==> config.mk <==
export PLATFORM = asap7
export DESIGN_NAME = ram_port_arbiter
export DESIGN_NICKNAME = d
export VERILOG_FILES = /design/src/rtl/ram_arb_pkg.sv /design/src/rtl/arb_rr_pick.sv /design/src/rtl/ram_port_arbiter.sv
export SDC_FILE = /design/constraint.sdc
export NUM_CORES = 1
export LEC_CHECK = 0
export ABC_AREA = 1
export CAP_MARGIN = 20
export CELL_PAD_IN_SITES_DETAIL_PLACEMENT = 1
export CELL_PAD_IN_SITES_GLOBAL_PLACEMENT = 1
export CORE_ASPECT_RATIO = 1.1
export CORE_MARGIN = 1.2
export CORE_UTILIZATION = 45
export CORNER = BC
export DETAILED_ROUTE_END_ITERATION = 10
export DONT_BUFFER_PORTS = 1
export PLACE_DENSITY = 0.81
export SYNTH_ARGS = -nofsm -noshare
export SYNTH_HDL_FRONTEND = slang
export SYNTH_SLANG_ARGS = --single-unit
export TNS_END_PERCENT = 50
==> constraint.sdc <==
# times in ps, capacitances in fF
create_clock -name clk -period 160 [get_ports clk]
set_input_delay 8 -clock clk [delete_from_list [all_inputs] [get_ports clk]]
set_output_delay 8 -clock clk [all_outputs]
set_load 2 [all_outputs]
==> src/rtl/ram_arb_pkg.sv <==
// Shared encodings for the RAM port arbiter: FSM states and requester indices.
package ram_arb_pkg;

  typedef enum logic [1:0] {
    IDLE   = 2'd0,
    ACCESS = 2'd1,
    RESP   = 2'd2
  } state_e;

  localparam logic PORT_CPU  = 1'b0;
  localparam logic PORT_HOST = 1'b1;

endpackage

==> src/rtl/arb_rr_pick.sv <==
// 2-way combinational picker. Round-robin by default; RAM_ARB_CPU_PRIO_EN selects fixed CPU priority.
import ram_arb_pkg::*;

module arb_rr_pick (
  input  logic [1:0] req_i,
  input  logic       last_i,
  output logic       grant_o
);

`ifdef RAM_ARB_CPU_PRIO_EN
  logic unused_last;
  assign unused_last = last_i;

  always_comb begin
    grant_o = PORT_CPU;
    if (!req_i[PORT_CPU] && req_i[PORT_HOST]) grant_o = PORT_HOST;
  end
`else
  always_comb begin
    grant_o = PORT_CPU;
    if (req_i[PORT_CPU] && req_i[PORT_HOST]) begin
      grant_o = ~last_i;
    end else if (req_i[PORT_HOST]) begin
      grant_o = PORT_HOST;
    end
  end
`endif

endmodule

==> src/rtl/ram_port_arbiter.sv <==
// Shares one single-port synchronous RAM between the CPU and host ports.
// Define RAM_ARB_CPU_PRIO_EN for fixed CPU priority instead of round-robin.
import ram_arb_pkg::*;

module ram_port_arbiter #(
  parameter int ADDR_W  = 8,
  parameter int DATA_W  = 16,
  parameter int RAM_LAT = 1
) (
  input  logic              clk,
  input  logic              reset,
  input  logic              cpu_req,
  input  logic              cpu_we,
  input  logic [ADDR_W-1:0] cpu_addr,
  input  logic [DATA_W-1:0] cpu_wdata,
  output logic [DATA_W-1:0] cpu_rdata,
  output logic              cpu_ack,
  output logic              cpu_stall,
  input  logic              host_req,
  input  logic              host_we,
  input  logic [ADDR_W-1:0] host_addr,
  input  logic [DATA_W-1:0] host_wdata,
  output logic [DATA_W-1:0] host_rdata,
  output logic              host_ack,
  output logic              ram_en,
  output logic              ram_we,
  output logic [ADDR_W-1:0] ram_addr,
  output logic [DATA_W-1:0] ram_wdata,
  input  logic [DATA_W-1:0] ram_rdata,
  output logic              busy,
  output logic [1:0]        dbg_state
);

  generate
    if (RAM_LAT != 1) begin : g_lat_chk
      $error("ram_port_arbiter: only RAM_LAT=1 is supported");
    end
  endgenerate

  state_e            state_q;
  logic              grant_q;
  logic              last_grant_q;
  logic              we_q;
  logic              ram_en_q;
  logic              ram_we_q;
  logic [ADDR_W-1:0] ram_addr_q;
  logic [DATA_W-1:0] ram_wdata_q;
  logic              cpu_ack_q;
  logic              host_ack_q;

  logic [1:0]        req_vec;
  logic              grant_d;

  assign req_vec = {host_req, cpu_req};

  arb_rr_pick u_pick (
    .req_i   (req_vec),
    .last_i  (last_grant_q),
    .grant_o (grant_d)
  );

  // Handshake: a requester raises req with stable we/addr/wdata and holds it
  // until its one-cycle ack; request inputs are only sampled in IDLE.
  always_ff @(posedge clk) begin
    if (reset) begin
      state_q      <= IDLE;
      grant_q      <= PORT_CPU;
      last_grant_q <= PORT_HOST;
      we_q         <= 1'b0;
      ram_en_q     <= 1'b0;
      ram_we_q     <= 1'b0;
      ram_addr_q   <= '0;
      ram_wdata_q  <= '0;
      cpu_ack_q    <= 1'b0;
      host_ack_q   <= 1'b0;
    end else begin
      case (state_q)
        IDLE: begin
          if (|req_vec) begin
            grant_q      <= grant_d;
            last_grant_q <= grant_d;
            ram_en_q     <= 1'b1;
            if (grant_d == PORT_CPU) begin
              ram_addr_q  <= cpu_addr;
              ram_wdata_q <= cpu_wdata;
              ram_we_q    <= cpu_we;
              we_q        <= cpu_we;
            end else begin
              ram_addr_q  <= host_addr;
              ram_wdata_q <= host_wdata;
              ram_we_q    <= host_we;
              we_q        <= host_we;
            end
            state_q <= ACCESS;
          end
        end
        ACCESS: begin
          ram_en_q   <= 1'b0;
          ram_we_q   <= 1'b0;
          cpu_ack_q  <= (grant_q == PORT_CPU);
          host_ack_q <= (grant_q == PORT_HOST);
          state_q    <= RESP;
        end
        RESP: begin
          cpu_ack_q  <= 1'b0;
          host_ack_q <= 1'b0;
          state_q    <= IDLE;
        end
        default: state_q <= IDLE;
      endcase
    end
  end

  // RAM data arrives in the RESP cycle, so read data is steered straight through.
  assign cpu_rdata  = (cpu_ack_q  && !we_q) ? ram_rdata : '0;
  assign host_rdata = (host_ack_q && !we_q) ? ram_rdata : '0;

  assign cpu_ack   = cpu_ack_q;
  assign host_ack  = host_ack_q;
  assign cpu_stall = cpu_req & ~cpu_ack_q;
  assign ram_en    = ram_en_q;
  assign ram_we    = ram_we_q;
  assign ram_addr  = ram_addr_q;
  assign ram_wdata = ram_wdata_q;
  assign busy      = (state_q != IDLE);
  assign dbg_state = state_q;

endmodule

# After elaboration in Yosys (flattened, before gate mapping)
# Index checks and enable logic that the tools add are counted.
totals:
  in_bits: 70
  word_cells: 43
  register_bits: 33
classes:
  reduce_logical: 11
  bitwise_logic: 4
  eq_ne: 3
  n_mux: 15
ops:
  columns: ["operator", "n"]
  rows:
  - ["$mux 16", 3]
  - ["$mux 8", 1]
  - ["$pmux 1 s2", 4]
  - ["$reduce_bool 2->1", 3]
  - ["$mux 1", 5]
  - ["$pmux 2 s2", 1]
  - ["$reduce_and 2->1", 2]
  - ["$logic_and 1x1->1", 3]
  - ["$not 1->1", 3]
  - ["$eq 2x1->1 const B", 1]
  - ["$eq 2x2->1 const B", 1]
  - ["$logic_not 2->1", 1]
  - ["$mux 2", 1]
  - ["$ne 2x2->1 const B", 1]
  - ["$reduce_or 2->1", 1]
  - ["$and 1x1->1", 1]
  - ["$logic_not 1->1", 1]

# Logic depth before layout (Yosys ltp)
# Gate-level depths: netlist of run 1.
depth:
  word_depth: 5
  ltp_mapped: 6
  depth_no_buf: 5

# Modules after synthesis
# A second synthesis of run 1 with hierarchy kept.
unflattened:
  cells_unflattened: 297
  area_unflattened_um2: 33.592
by_module_without_submodules:
  columns: ["module", "cells_each", "area_each_um2", "instances"]
  rows:
  - ["ram_port_arbiter", 295, 33.417, 1]
  - ["arb_rr_pick", 2, 0.175, 1]

# Worst setup path after synthesis of run 1
# No wires, ideal clock.
synth_path:
  path_kind: "register to register"
  start: "register state_q[0], in the netlist dbg_state[0]"
  end: "register ram_addr_q[0], in the netlist ram_addr[0]"
  setup_slack_ps: 15.5
  path_stages_with_launch: 6
  arrival_time_ps: 129.5
  t_required_ps: 145.0
  period_less_slack_ps: 144.5
  n_path_buf: 1
  cell_sequence: "DFFHQNx1 > NAND2x2 > NOR2x2 > BUFx3 > OA21x2 > AOI21x1"
synth_via:
  elab_chain_cells: 2
synth_rtl:
  columns: ["element", "line", "rtl"]
  rows:
  - ["start: declaration", "ram_port_arbiter.sv:40", "state_e state_q;"]
  - ["start signal: assignment", "ram_port_arbiter.sv:66", "state_q <= IDLE;"]
  - ["start signal: assignment", "ram_port_arbiter.sv:94", "state_q <= ACCESS;"]
  - ["start signal: assignment", "ram_port_arbiter.sv:102", "state_q <= RESP;"]
  - ["$logic_not 2->1", "ram_port_arbiter.sv:77", "case (state_q)"]
  - ["$reduce_and 2->1 (no source line)", null, null]
  - ["end signal: assignment", "ram_port_arbiter.sv:84", "ram_addr_q <= cpu_addr;"]
  - ["end signal: assignment", "ram_port_arbiter.sv:89", "ram_addr_q <= host_addr;"]
  - ["end: declaration", "ram_port_arbiter.sv:46", "logic [ADDR_W-1:0] ram_addr_q;"]
# Every way passes these cells.
# A chain may end at the register's enable or synchronous reset.

# Worst setup path after layout of run 1
layout_path:
  start: "register state_q[0], in the netlist dbg_state[0]"
  end: "register ram_addr_q[2], in the netlist ram_addr[2]"
# The elaborated chain is that of the path after synthesis.

==> results of run 1 <==
## cell type report
| type | count | area, µm² | share of cell area |
|---|---|---|---|
| tap | 62 | 1.808 | 0.04336 |
| clock buffer | 8 | 0.8311 | 0.01993 |
| sequential | 33 | 9.623 | 0.2308 |
| multi-input combinational | 158 | 16.08 | 0.3857 |
| timing repair buffer | 138 | 10.66 | 0.2556 |
| inverter | 60 | 2.697 | 0.06469 |
## routing by layer
layer	wire (µm)	global-route usage	vias up
M7	0	0	-
M6	0	0	0
M1	-	-	1103
M5	87	0.05068	0
M4	118	0.04918	74
M3	482	0.2051	195
M2	292	0.1682	1433
## per-stage QoR
step / setup WS, ps / total power (µW) / area, µm²
after global placement: 11.27 / 657.3 / 31.33
final: 4.179 / 971.8 / 41.70
after floorplan: 15.54 / 639.1 / 29.89
after global routing: 1.283 / 1004 / 41.70
after detailed placement: 9.204 / 660.8 / 31.33
after CTS: 4.648 / 945.0 / 39.61
## worst max path at each step
stage	start	slack, ps	cells past startpoint	endpoint
global placement	dbg_state[0]$_SDFFE_PP0P_	11	5	ram_wdata[8]$_SDFFE_PP0P_
finish	dbg_state[0]$_SDFFE_PP0P_	4	6	ram_addr[2]$_SDFFE_PP0P_
detailed placement	dbg_state[0]$_SDFFE_PP0P_	9	5	ram_wdata[8]$_SDFFE_PP0P_
floorplan	dbg_state[0]$_SDFFE_PP0P_	16	5	ram_addr[0]$_SDFFE_PP0P_
CTS	dbg_state[1]$_SDFFE_PP0P_	5	7	grant_q$_SDFFE_PP0P_
global route	dbg_state[1]$_SDFFE_PP0P_	1	7	grant_q$_SDFFE_PP0P_
## worst min-delay path: stages
cell     delay, ps
INVx1            4
NOR2x1           9
OAI21x1         11
AOI21x1          6
BUFx2           13
## cell usage in the layout, fill, tap and decap left out, drive strengths merged
cell / Yosys / routed
AND2: 2 / 2
AND3: 34 / 34
AO21: 3 / 3
AOI21: 29 / 29
BUF: 18 / 146
DFFHQN: 33 / 33
INV: 60 / 60
NAND2: 28 / 28
NAND3: 1 / 1
NOR2: 7 / 7
OA21: 24 / 24
OA211: 1 / 1
OAI21: 27 / 27
OR2: 1 / 1
OR3: 1 / 1
## cell families (layout without fill, tap and decap cells)
family,after synthesis,in the layout,share of synthesized area
AOI/OAI and AO/OA,84,84,0.3132
buffers and inverters,78,206,0.1400
and+or+nand+nor,74,74,0.2249
DFF,33,33,0.3220
## power breakdown
group          switching (µW)  internal, µW
registers                13.3           358
logic                     209           166
clock network             112           114
total                     334           638
## timing repair
action                                  in CTS  in global routing
pin swaps                                    0                  2
hold buffers                               102                 25
endpoints found under the hold margin       30                 25
endpoints found under the setup margin      16                  2
gates resized for setup                      1                  3
==> impl_metrics.env, run 1 <==
export IMPL_ir_drop_mv=5.435
export IMPL_io_pins=134
export IMPL_synth_fp_nets=339
export IMPL_synthCells=269
export IMPL_avgSynthCellArea_um2=0.1111
export IMPL_drt_initial_drc_count=53
export IMPL_r2r_cells=6
export IMPL_io_buffers=0
export IMPL_synth_top_area_frac=0.3220
export IMPL_cts_root_buffer="BUFx2"
export IMPL_n_antenna_cell=0
export IMPL_crit_path_end_kind="register"
export IMPL_yosysSeqAreaShare=0.3220
export IMPL_worstPathRequired_ps=193
export IMPL_clk_path_buf_depth=2
export IMPL_grt_pass1_wl_um=1362
export IMPL_fin_util=0.6452
export IMPL_hold_path_end="ram_we$_SDFFE_PP0P_"
export IMPL_htreeDepth=2
export IMPL_ys_ff_latch=33
export IMPL_tightest_slew_ps=105.5
export IMPL_clock_skew_ps=3.397
export IMPL_outcome="completed"
export IMPL_final_setup_viol_count=0
export IMPL_finalMaxSlewViolations=0
export IMPL_dr_pass1_iters=3
export IMPL_yosys_top_cells_count="57 x INVx1, 34 x AND3x1, 33 x DFFHQNx1"
export IMPL_grt_max_degree=36
export IMPL_yosys_top_cells_area="DFFHQNx1 32%, AOI21x1 11%, OAI21x1 11%"
export IMPL_min_path_cells=5
export IMPL_cts_tree="done"
export IMPL_path_class="reg2reg"
export IMPL_final_antenna_net_count=0
export IMPL_grt_overflow_total=0
export IMPL_crit_family="flip-flops"
export IMPL_drive_gt1_frac=0.4534
export IMPL_drc=0
export IMPL_area_growth_pct=39.51
export IMPL_worstReg2RegEnd="ram_addr[2]$_SDFFE_PP0P_"
export IMPL_wl_per_cell_um=2.135
export IMPL_synth_cell_type_count=22
export IMPL_yosysMostFrequentCell="INVx1"
export IMPL_grt_use_total=0.09712
export IMPL_finalCritPeriodShare=0.9739
export IMPL_dieArea_um2=111.3
export IMPL_postCtsSetupBuffers=0
export IMPL_num_vias=2805
export IMPL_maxSlewHeadroom=0.6704
export IMPL_cp_max_fo=23
export IMPL_drv_cap=0
export IMPL_clk_pin_slew_ps=24
export IMPL_clock_latency_ps=38
export IMPL_r2r_start="dbg_state[0]$_SDFFE_PP0P_"
export IMPL_critPathLaunchType="register"
export IMPL_cpPeakStageDelay_ps=48
export IMPL_die_w_um=10.17
export IMPL_yosys_warnings=1
export IMPL_fin_nets=466
export IMPL_coreArea_um2=64.63
export IMPL_min_path_type="in2reg"
export IMPL_gp_congestion=0.5192
export IMPL_synthFlopType="DFFHQNx1"
export IMPL_worstHoldStart="host_we"
export IMPL_totalWireLength_um=980
export IMPL_largest_reg_flops=16
export IMPL_rrSetupSlack_ps=4
export IMPL_hold_slack_ps=0.3575
export IMPL_netlist_area_um2=29.89
export IMPL_hpwl_um=540.5
export IMPL_path_buf_inv=2
export IMPL_min_period_ps=155.8
export IMPL_finalSetupTns_ps=0
export IMPL_layout_cells_non_filler=459
export IMPL_rsz0062_at_grt="true"
export IMPL_numCtsBuffers=5
export IMPL_start_util=0.4624
export IMPL_hold_viol_final=0
export IMPL_cts_sinks=33
export IMPL_synth_top_area_cell="DFFHQNx1"
export IMPL_async_reset_ff_frac=0
export IMPL_fillers=572
export IMPL_fmax_mhz=6418
export IMPL_crit_arrival_ps=189
export IMPL_crit_chain="NAND2x2 -> NOR2x2 -> BUFx12f -> OAI21x1 -> AOI21x1 -> BUFx2"
export IMPL_grt_pass1_vias=2793
export IMPL_dieHeight_um=10.95
export IMPL_cp_slowest_cell="DFFHQNx1"
export IMPL_dp_cells=324
export IMPL_power_leakage_uw=0.02365
export IMPL_vias_per_cell=6.111
export IMPL_rows=31
export IMPL_p_per_area_nw_per_um2=23310
(Power assumes the default switching activity.)
==> run 2, diff against run 1 <==
- ABC_AREA: 1 -> default
- CORE_UTILIZATION: 45 -> 44
- PLACE_DENSITY: 0.81 -> 0.79
==> run 2 against run 1 <==
The flow now finishes with violations (negative setup slack). Setup slack got worse by 5.3 ps. Combinational power fell by 5.6%. Critical path depth stayed put. Maximum frequency fell by 3.3%. First-iteration DRC count grew 40%. Sequential power is essentially flat. Wire length grew 3.7%. Largest power group is now sequential cells.
==> impl_metrics.env, run 2 <==
export IMPL_outcome="finished with violations"
export IMPL_violations="negative setup slack"
export IMPL_synth_fp_nets=314
export IMPL_largest_reg_flops=16
export IMPL_area_growth_pct=35.99
export IMPL_min_period_ps=161.1
export IMPL_ir_drop_mv=4.865
export IMPL_yosys_area_share_simple=0.2214
export IMPL_netlist_area_um2=27.79
export IMPL_layout_cells_non_filler=414
export IMPL_numCtsBuffers=5
export IMPL_clk_pin_slew_ps=24
export IMPL_grt_overflow_total=0
export IMPL_num_vias=2801
export IMPL_cpMostUsedCell="BUFx3"
export IMPL_dieHeight_um=10.74
export IMPL_fin_util=0.6216
export IMPL_crit_path_end_kind="register"
export IMPL_rsz0062_at_grt="true"
export IMPL_synthFlopType="DFFHQNx1"
export IMPL_grt_use_m3=0.2125
export IMPL_die_w_um=9.977
export IMPL_n_antenna_cell=0
export IMPL_cpPeakStageDelay_ps=54
export IMPL_critPathLaunchType="register"
export IMPL_synthAdderAreaFrac=0
export IMPL_cp_max_fo=21
export IMPL_post_place_ws_ps=10.43
export IMPL_synth_comb_area_leader="compound AO/OA/AOI/OAI gates"
export IMPL_rrSetupSlack_ps=-1
export IMPL_clock_latency_ps=38
export IMPL_drc=0
export IMPL_async_reset_ff_frac=0
export IMPL_yosys_warnings=1
export IMPL_avgSynthCellArea_um2=0.1139
export IMPL_dr_pass1_iters=2
export IMPL_rows=30
export IMPL_final_setup_viol_count=1
export IMPL_wl_m2_um=310
export IMPL_synth_top_area_cell="DFFHQNx1"
export IMPL_maxSlewHeadroom=0.8561
export IMPL_yosysSeqAreaShare=0.3463
export IMPL_tightest_slew_ps=46.06
export IMPL_dr_wl_m3_um=496
export IMPL_fmax_mhz=6207
export IMPL_dieArea_um2=107.1
export IMPL_finalCritPeriodShare=1.007
export IMPL_io_pins=134
export IMPL_wl_m4_um=114
export IMPL_crit_arrival_ps=192
export IMPL_path_buf_inv=3
export IMPL_synth_cell_type_count=18
export IMPL_gp_congestion=0.5292
export IMPL_hold_slack_ps=3.129
export IMPL_grt_use_total=0.1038
export IMPL_layout_commonest_cell="BUFx2"
export IMPL_wl_per_cell_um=2.454
export IMPL_synth_compound_area_frac=0.3200
export IMPL_io_buffers=0
export IMPL_hpwl_um=549.6
export IMPL_htreeDepth=2
export IMPL_drv_cap=0
export IMPL_ys_ff_latch=33
export IMPL_yosysMostFrequentCell="OA21x2"
export IMPL_cp_slowest_cell="DFFHQNx2"
export IMPL_drive_gt1_frac=0.6130
export IMPL_finalMaxSlewViolations=0
export IMPL_vias_per_cell=6.766
export IMPL_path_class="reg2reg"
export IMPL_m4_usage=0.05004
export IMPL_drt_initial_drc_count=74
export IMPL_m2_usage=0.1885
export IMPL_crit_chain="OAI21x1 -> BUFx6f -> AO21x1 -> BUFx3 -> OA21x2 -> BUFx3"
export IMPL_yosys_top_cells_area="DFFHQNx1 35%, OA21x2 20%, AND3x1 11%"
export IMPL_finalSetupTns_ps=-1.120
export IMPL_cts_sinks=33
export IMPL_synth_xor_area_share=0
export IMPL_cts_root_buffer="BUFx2"
export IMPL_grt_max_degree=33
export IMPL_fin_nets=424
export IMPL_mostFrequentLayoutCells="110 x BUFx2, 55 x OA21x2, 34 x AND3x1"
export IMPL_top_usage_layer="M3"
export IMPL_coreArea_um2=60.80
export IMPL_yosys_top_cells_count="54 x OA21x2, 34 x AND3x1, 33 x DFFHQNx1, 33 x INVx1, 28 x AO21x1"
export IMPL_p_per_area_nw_per_um2=23860
export IMPL_fin_ws_ps=-1.120
export IMPL_grt_pass1_wl_um=1377
export IMPL_synth_top_area_frac=0.3463
export IMPL_start_util=0.4571
export IMPL_totalWireLength_um=1016
export IMPL_min_path_type="in2reg"
export IMPL_synthCells=244
export IMPL_final_antenna_net_count=0
export IMPL_cts_tree="done"
export IMPL_hold_viol_final=0
export IMPL_crit_family="flip-flops"
export IMPL_power_leakage_uw=0.02356
export IMPL_clock_skew_ps=2.337
export IMPL_worstPathRequired_ps=191
export IMPL_dp_cells=298
export IMPL_grt_pass1_vias=2749
export IMPL_clk_path_buf_depth=2
-- run 2: what timing repair did --
action	CTS	global route
cloned	0	1
hold buffers	101	7
pin swaps	0	3
setup endpoints to repair	17	35
endpoints found under the hold margin	29	7
setup buffers	0	0
gates resized for setup	1	8
-- run 2: tightest hold or removal path, cell delays in order --
cell and delay, ps:
INVx1 5, BUFx3 23, OA21x2 18
-- run 2: kinds of logic after synthesis --
kind of cell	count (synthesis)
AOI/OAI and AO/OA	90
and+or+nand+nor	69
buffers and inverters	52
DFF	33
-- run 2: worst paths after layout --
check | start | endpoint | cells past startpoint
worst max-delay path | last_grant_q$_SDFFE_PP1P_ | ram_wdata[12]$_SDFFE_PP0P_ | 6
worst min-delay path | reset | host_ack$_SDFFE_PP0P_ | 3
worst max register to register | last_grant_q$_SDFFE_PP1P_ | ram_wdata[12]$_SDFFE_PP0P_ | 6
worst min register to register | dbg_state[1]$_SDFFE_PP0P_ | dbg_state[1]$_SDFFE_PP0P_ | 2
-- run 2: area by class of cell --
| class | instances | area [µm²] |
|---|---|---|
| flip-flops and latches | 33 | 9.637 |
| clock buffers | 7 | 0.5540 |
| repair buffers | 121 | 9.244 |
| fillers | 523 | 23.01 |
| inverters | 33 | 1.458 |
| multi-input cells | 160 | 15.15 |
| well taps | 60 | 1.750 |
-- run 2: metal layers --
layer  share of wire  vias to the layer above
M7                 0                        -
M6                 0                        0
M5             0.093                        0
M4              0.11                       87
M3              0.49                      229
M2              0.31                     1454
M1                 -                     1031
-- run 2: report_power, final --
part           internal [µW]  total (µW)  switching (µW)
sequential               357         373            16.0
combinational            185         354             170
clock                   65.1         174             109
total                    607         902             295
-- run 2: per-stage QoR --
step / total power (µW) / cell area (µm²)
2_1_floorplan: 623.9 / 27.79
3_3_place_gp: 639.8 / 29.06
3_5_place_dp: 641.9 / 29.06
4_1_cts: 874.0 / 36.99
5_1_grt: 922.3 / 37.79
6_report: 901.7 / 37.79
==> run 3, diff against run 2 <==
- REMOVE_ABC_BUFFERS: default -> 1
==> run 3 against run 2 <==
Global-route usage grew 0.35 points. The flow still finishes with violations (negative setup slack). Cell count shrank 0.48%. Maximum frequency shrank 0.43%. Largest cell class unchanged. Power grew 0.57%. Critical path depth is the same. Clock skew grew 1.4 ps. First-iteration DRC count grew 27%. Combinational power is essentially flat.
==> impl_metrics.env, run 3 (synthesis gave the netlist of run 2 again) <==
export IMPL_grt_use_total=0.1072
export IMPL_post_place_ws_ps=14.13
export IMPL_mostFrequentLayoutCells="112 x BUFx2, 54 x OA21x2, 34 x AND3x1"
export IMPL_n_antenna_cell=0
export IMPL_cp_slowest_cell="DFFHQNx2"
export IMPL_numCtsBuffers=5
export IMPL_finalMaxSlewViolations=0
export IMPL_cpPeakStageDelay_ps=51
export IMPL_die_w_um=9.977
export IMPL_io_pins=134
export IMPL_setup_worst_path_start="last_grant_q$_SDFFE_PP1P_"
export IMPL_fin_nets=421
export IMPL_p_per_area_nw_per_um2=24100
export IMPL_path_class="reg2reg"
export IMPL_final_setup_viol_count=1
export IMPL_dr_max_layer_used="M5"
export IMPL_clk_pin_slew_ps=25
export IMPL_endpoint="ram_addr[2]$_SDFFE_PP0P_"
export IMPL_outcome="finished with violations"
export IMPL_hold_viol_final=0
export IMPL_crit_path_end_kind="register"
export IMPL_rows=30
export IMPL_gp_congestion=0.5536
export IMPL_crit_arrival_ps=196
export IMPL_power_leakage_uw=0.02344
export IMPL_layout_commonest_cell="BUFx2"
export IMPL_wl_m4_um=138
export IMPL_io_buffers=0
export IMPL_wl_per_cell_um=2.434
export IMPL_drive_gt1_frac=0.6108
export IMPL_rrSetupSlack_ps=-2
export IMPL_cts_root_buffer="BUFx2"
export IMPL_violations="negative setup slack"
export IMPL_clock_skew_ps=3.689
export IMPL_vias_per_cell=6.667
export IMPL_maxSlewHeadroom=0.7979
export IMPL_hpwl_um=521.2
export IMPL_fin_ws_ps=-1.817
export IMPL_min_path_type="in2reg"
export IMPL_r2r_cells=6
export IMPL_r2r_start="last_grant_q$_SDFFE_PP1P_"
export IMPL_dieArea_um2=107.1
export IMPL_fin_area_um2=37.63
export IMPL_htreeDepth=2
export IMPL_dr_pass1_iters=4
export IMPL_num_vias=2747
export IMPL_dpl_cell_area_um2=29.00
export IMPL_finalCritPeriodShare=1.011
export IMPL_crit_chain="OA21x2 -> BUFx6f -> AND2x2 -> BUFx2 -> OA21x2 -> BUFx2"
export IMPL_drt_initial_drc_count=94
export IMPL_min_period_ps=161.8
export IMPL_worstPathRequired_ps=194
export IMPL_grt_pass1_vias=2702
export IMPL_cp_max_fo=26
export IMPL_clock_latency_ps=39
export IMPL_grt_pass1_wl_um=1423
export IMPL_finalSetupTns_ps=-1.817
export IMPL_ir_drop_mv=4.884
export IMPL_worstReg2RegEnd="ram_addr[2]$_SDFFE_PP0P_"
export IMPL_largest_reg_flops=16
export IMPL_clk_path_buf_depth=2
export IMPL_dr_wl_m3_um=473
export IMPL_cts_sinks=33
export IMPL_grt_overflow_total=0
export IMPL_tightest_slew_ps=64.68
export IMPL_totalWireLength_um=1003
export IMPL_final_antenna_net_count=0
export IMPL_fmax_mhz=6180
export IMPL_drc=0
export IMPL_cts_tree="done"
export IMPL_drv_cap=0
export IMPL_area_growth_pct=35.42
export IMPL_grt_max_degree=34
export IMPL_start_util=0.4571
export IMPL_dieHeight_um=10.74
export IMPL_coreArea_um2=60.80
export IMPL_critPathLaunchType="register"
export IMPL_wl_m2_um=322
-- run 3: changes by cell type in the layout (fill, tap and decap cells not counted), sizes merged --
| cell | delta |
|---|---|
| NAND2 | +1 |
| INV | +1 |
| OA21 | -1 |
| BUF | -3 |
-- run 3: area by class of cell --
class | instances | area (µm²)
Fill cell | 525 | 23.17
Multi-Input combinational cell | 160 | 15.19
Tap cell | 60 | 1.750
Clock buffer | 7 | 0.5540
Clock inverter | 1 | 0.07290
Inverter | 33 | 1.473
Timing Repair Buffer | 118 | 8.952
Sequential cell | 33 | 9.637
-- run 3: metal layers --
layer	vias to the layer above	global-route usage
M7	-	0
M6	0	0
M5	0	0.04240
M4	71	0.06672
M3	244	0.2213
M2	1407	0.1929
M1	1025	-
-- run 3: worst min path at each step --
| stage | from | to | slack [ps] | cells after the start |
|---|---|---|---|---|
| 2_1_floorplan | reset | cpu_ack$_SDFFE_PP0P_ | 4 | 1 |
| 3_3_place_gp | reset | cpu_ack$_SDFFE_PP0P_ | 5 | 1 |
| 3_5_place_dp | reset | cpu_ack$_SDFFE_PP0P_ | 5 | 1 |
| 4_1_cts | reset | cpu_ack$_SDFFE_PP0P_ | -15 | 3 |
| 5_1_grt | host_req | ram_we$_SDFFE_PP0P_ | 2 | 4 |
| 6_report | host_req | ram_we$_SDFFE_PP0P_ | 4 | 4 |
-- run 3: per-stage QoR --
step | utilization | hold slack (ps) | std cells | total power, µW
6_report | 0.6189 | 3.587 | 412 | 906.9
5_1_grt | 0.6189 | 1.623 | 412 | 931.4
4_1_cts | 0.6086 | -14.74 | 405 | 888.0
3_5_place_dp | 0.4770 | 4.816 | 296 | 642.2
3_3_place_gp | 0.4770 | 4.738 | 296 | 640.5
2_1_floorplan | - | 4.320 | 225 | 603.4
-- run 3: report_power, final --
group          internal, µW  switching, µW  total, µW
clock network          68.3            114        183
logic                   183            169        352
registers               357           15.3        372
-- run 3: what timing repair did --
item | 4_1_cts | 5_1_grt
cloned | 0 | 1
setup buffers | 0 | 1
endpoints found under the hold margin | 29 | 4
gates resized for setup | 1 | 3
pin swaps | 0 | 0
endpoints found under the setup margin | 17 | 30
hold buffers | 101 | 5
-- run 3: critical path: cells and delay by family, from the launching register on --
family | cells | cell delay (ps)
DFF | 1 | 51
buffers and inverters | 3 | 43
AOI/OAI and AO/OA | 2 | 37
and+or+nand+nor | 1 | 20
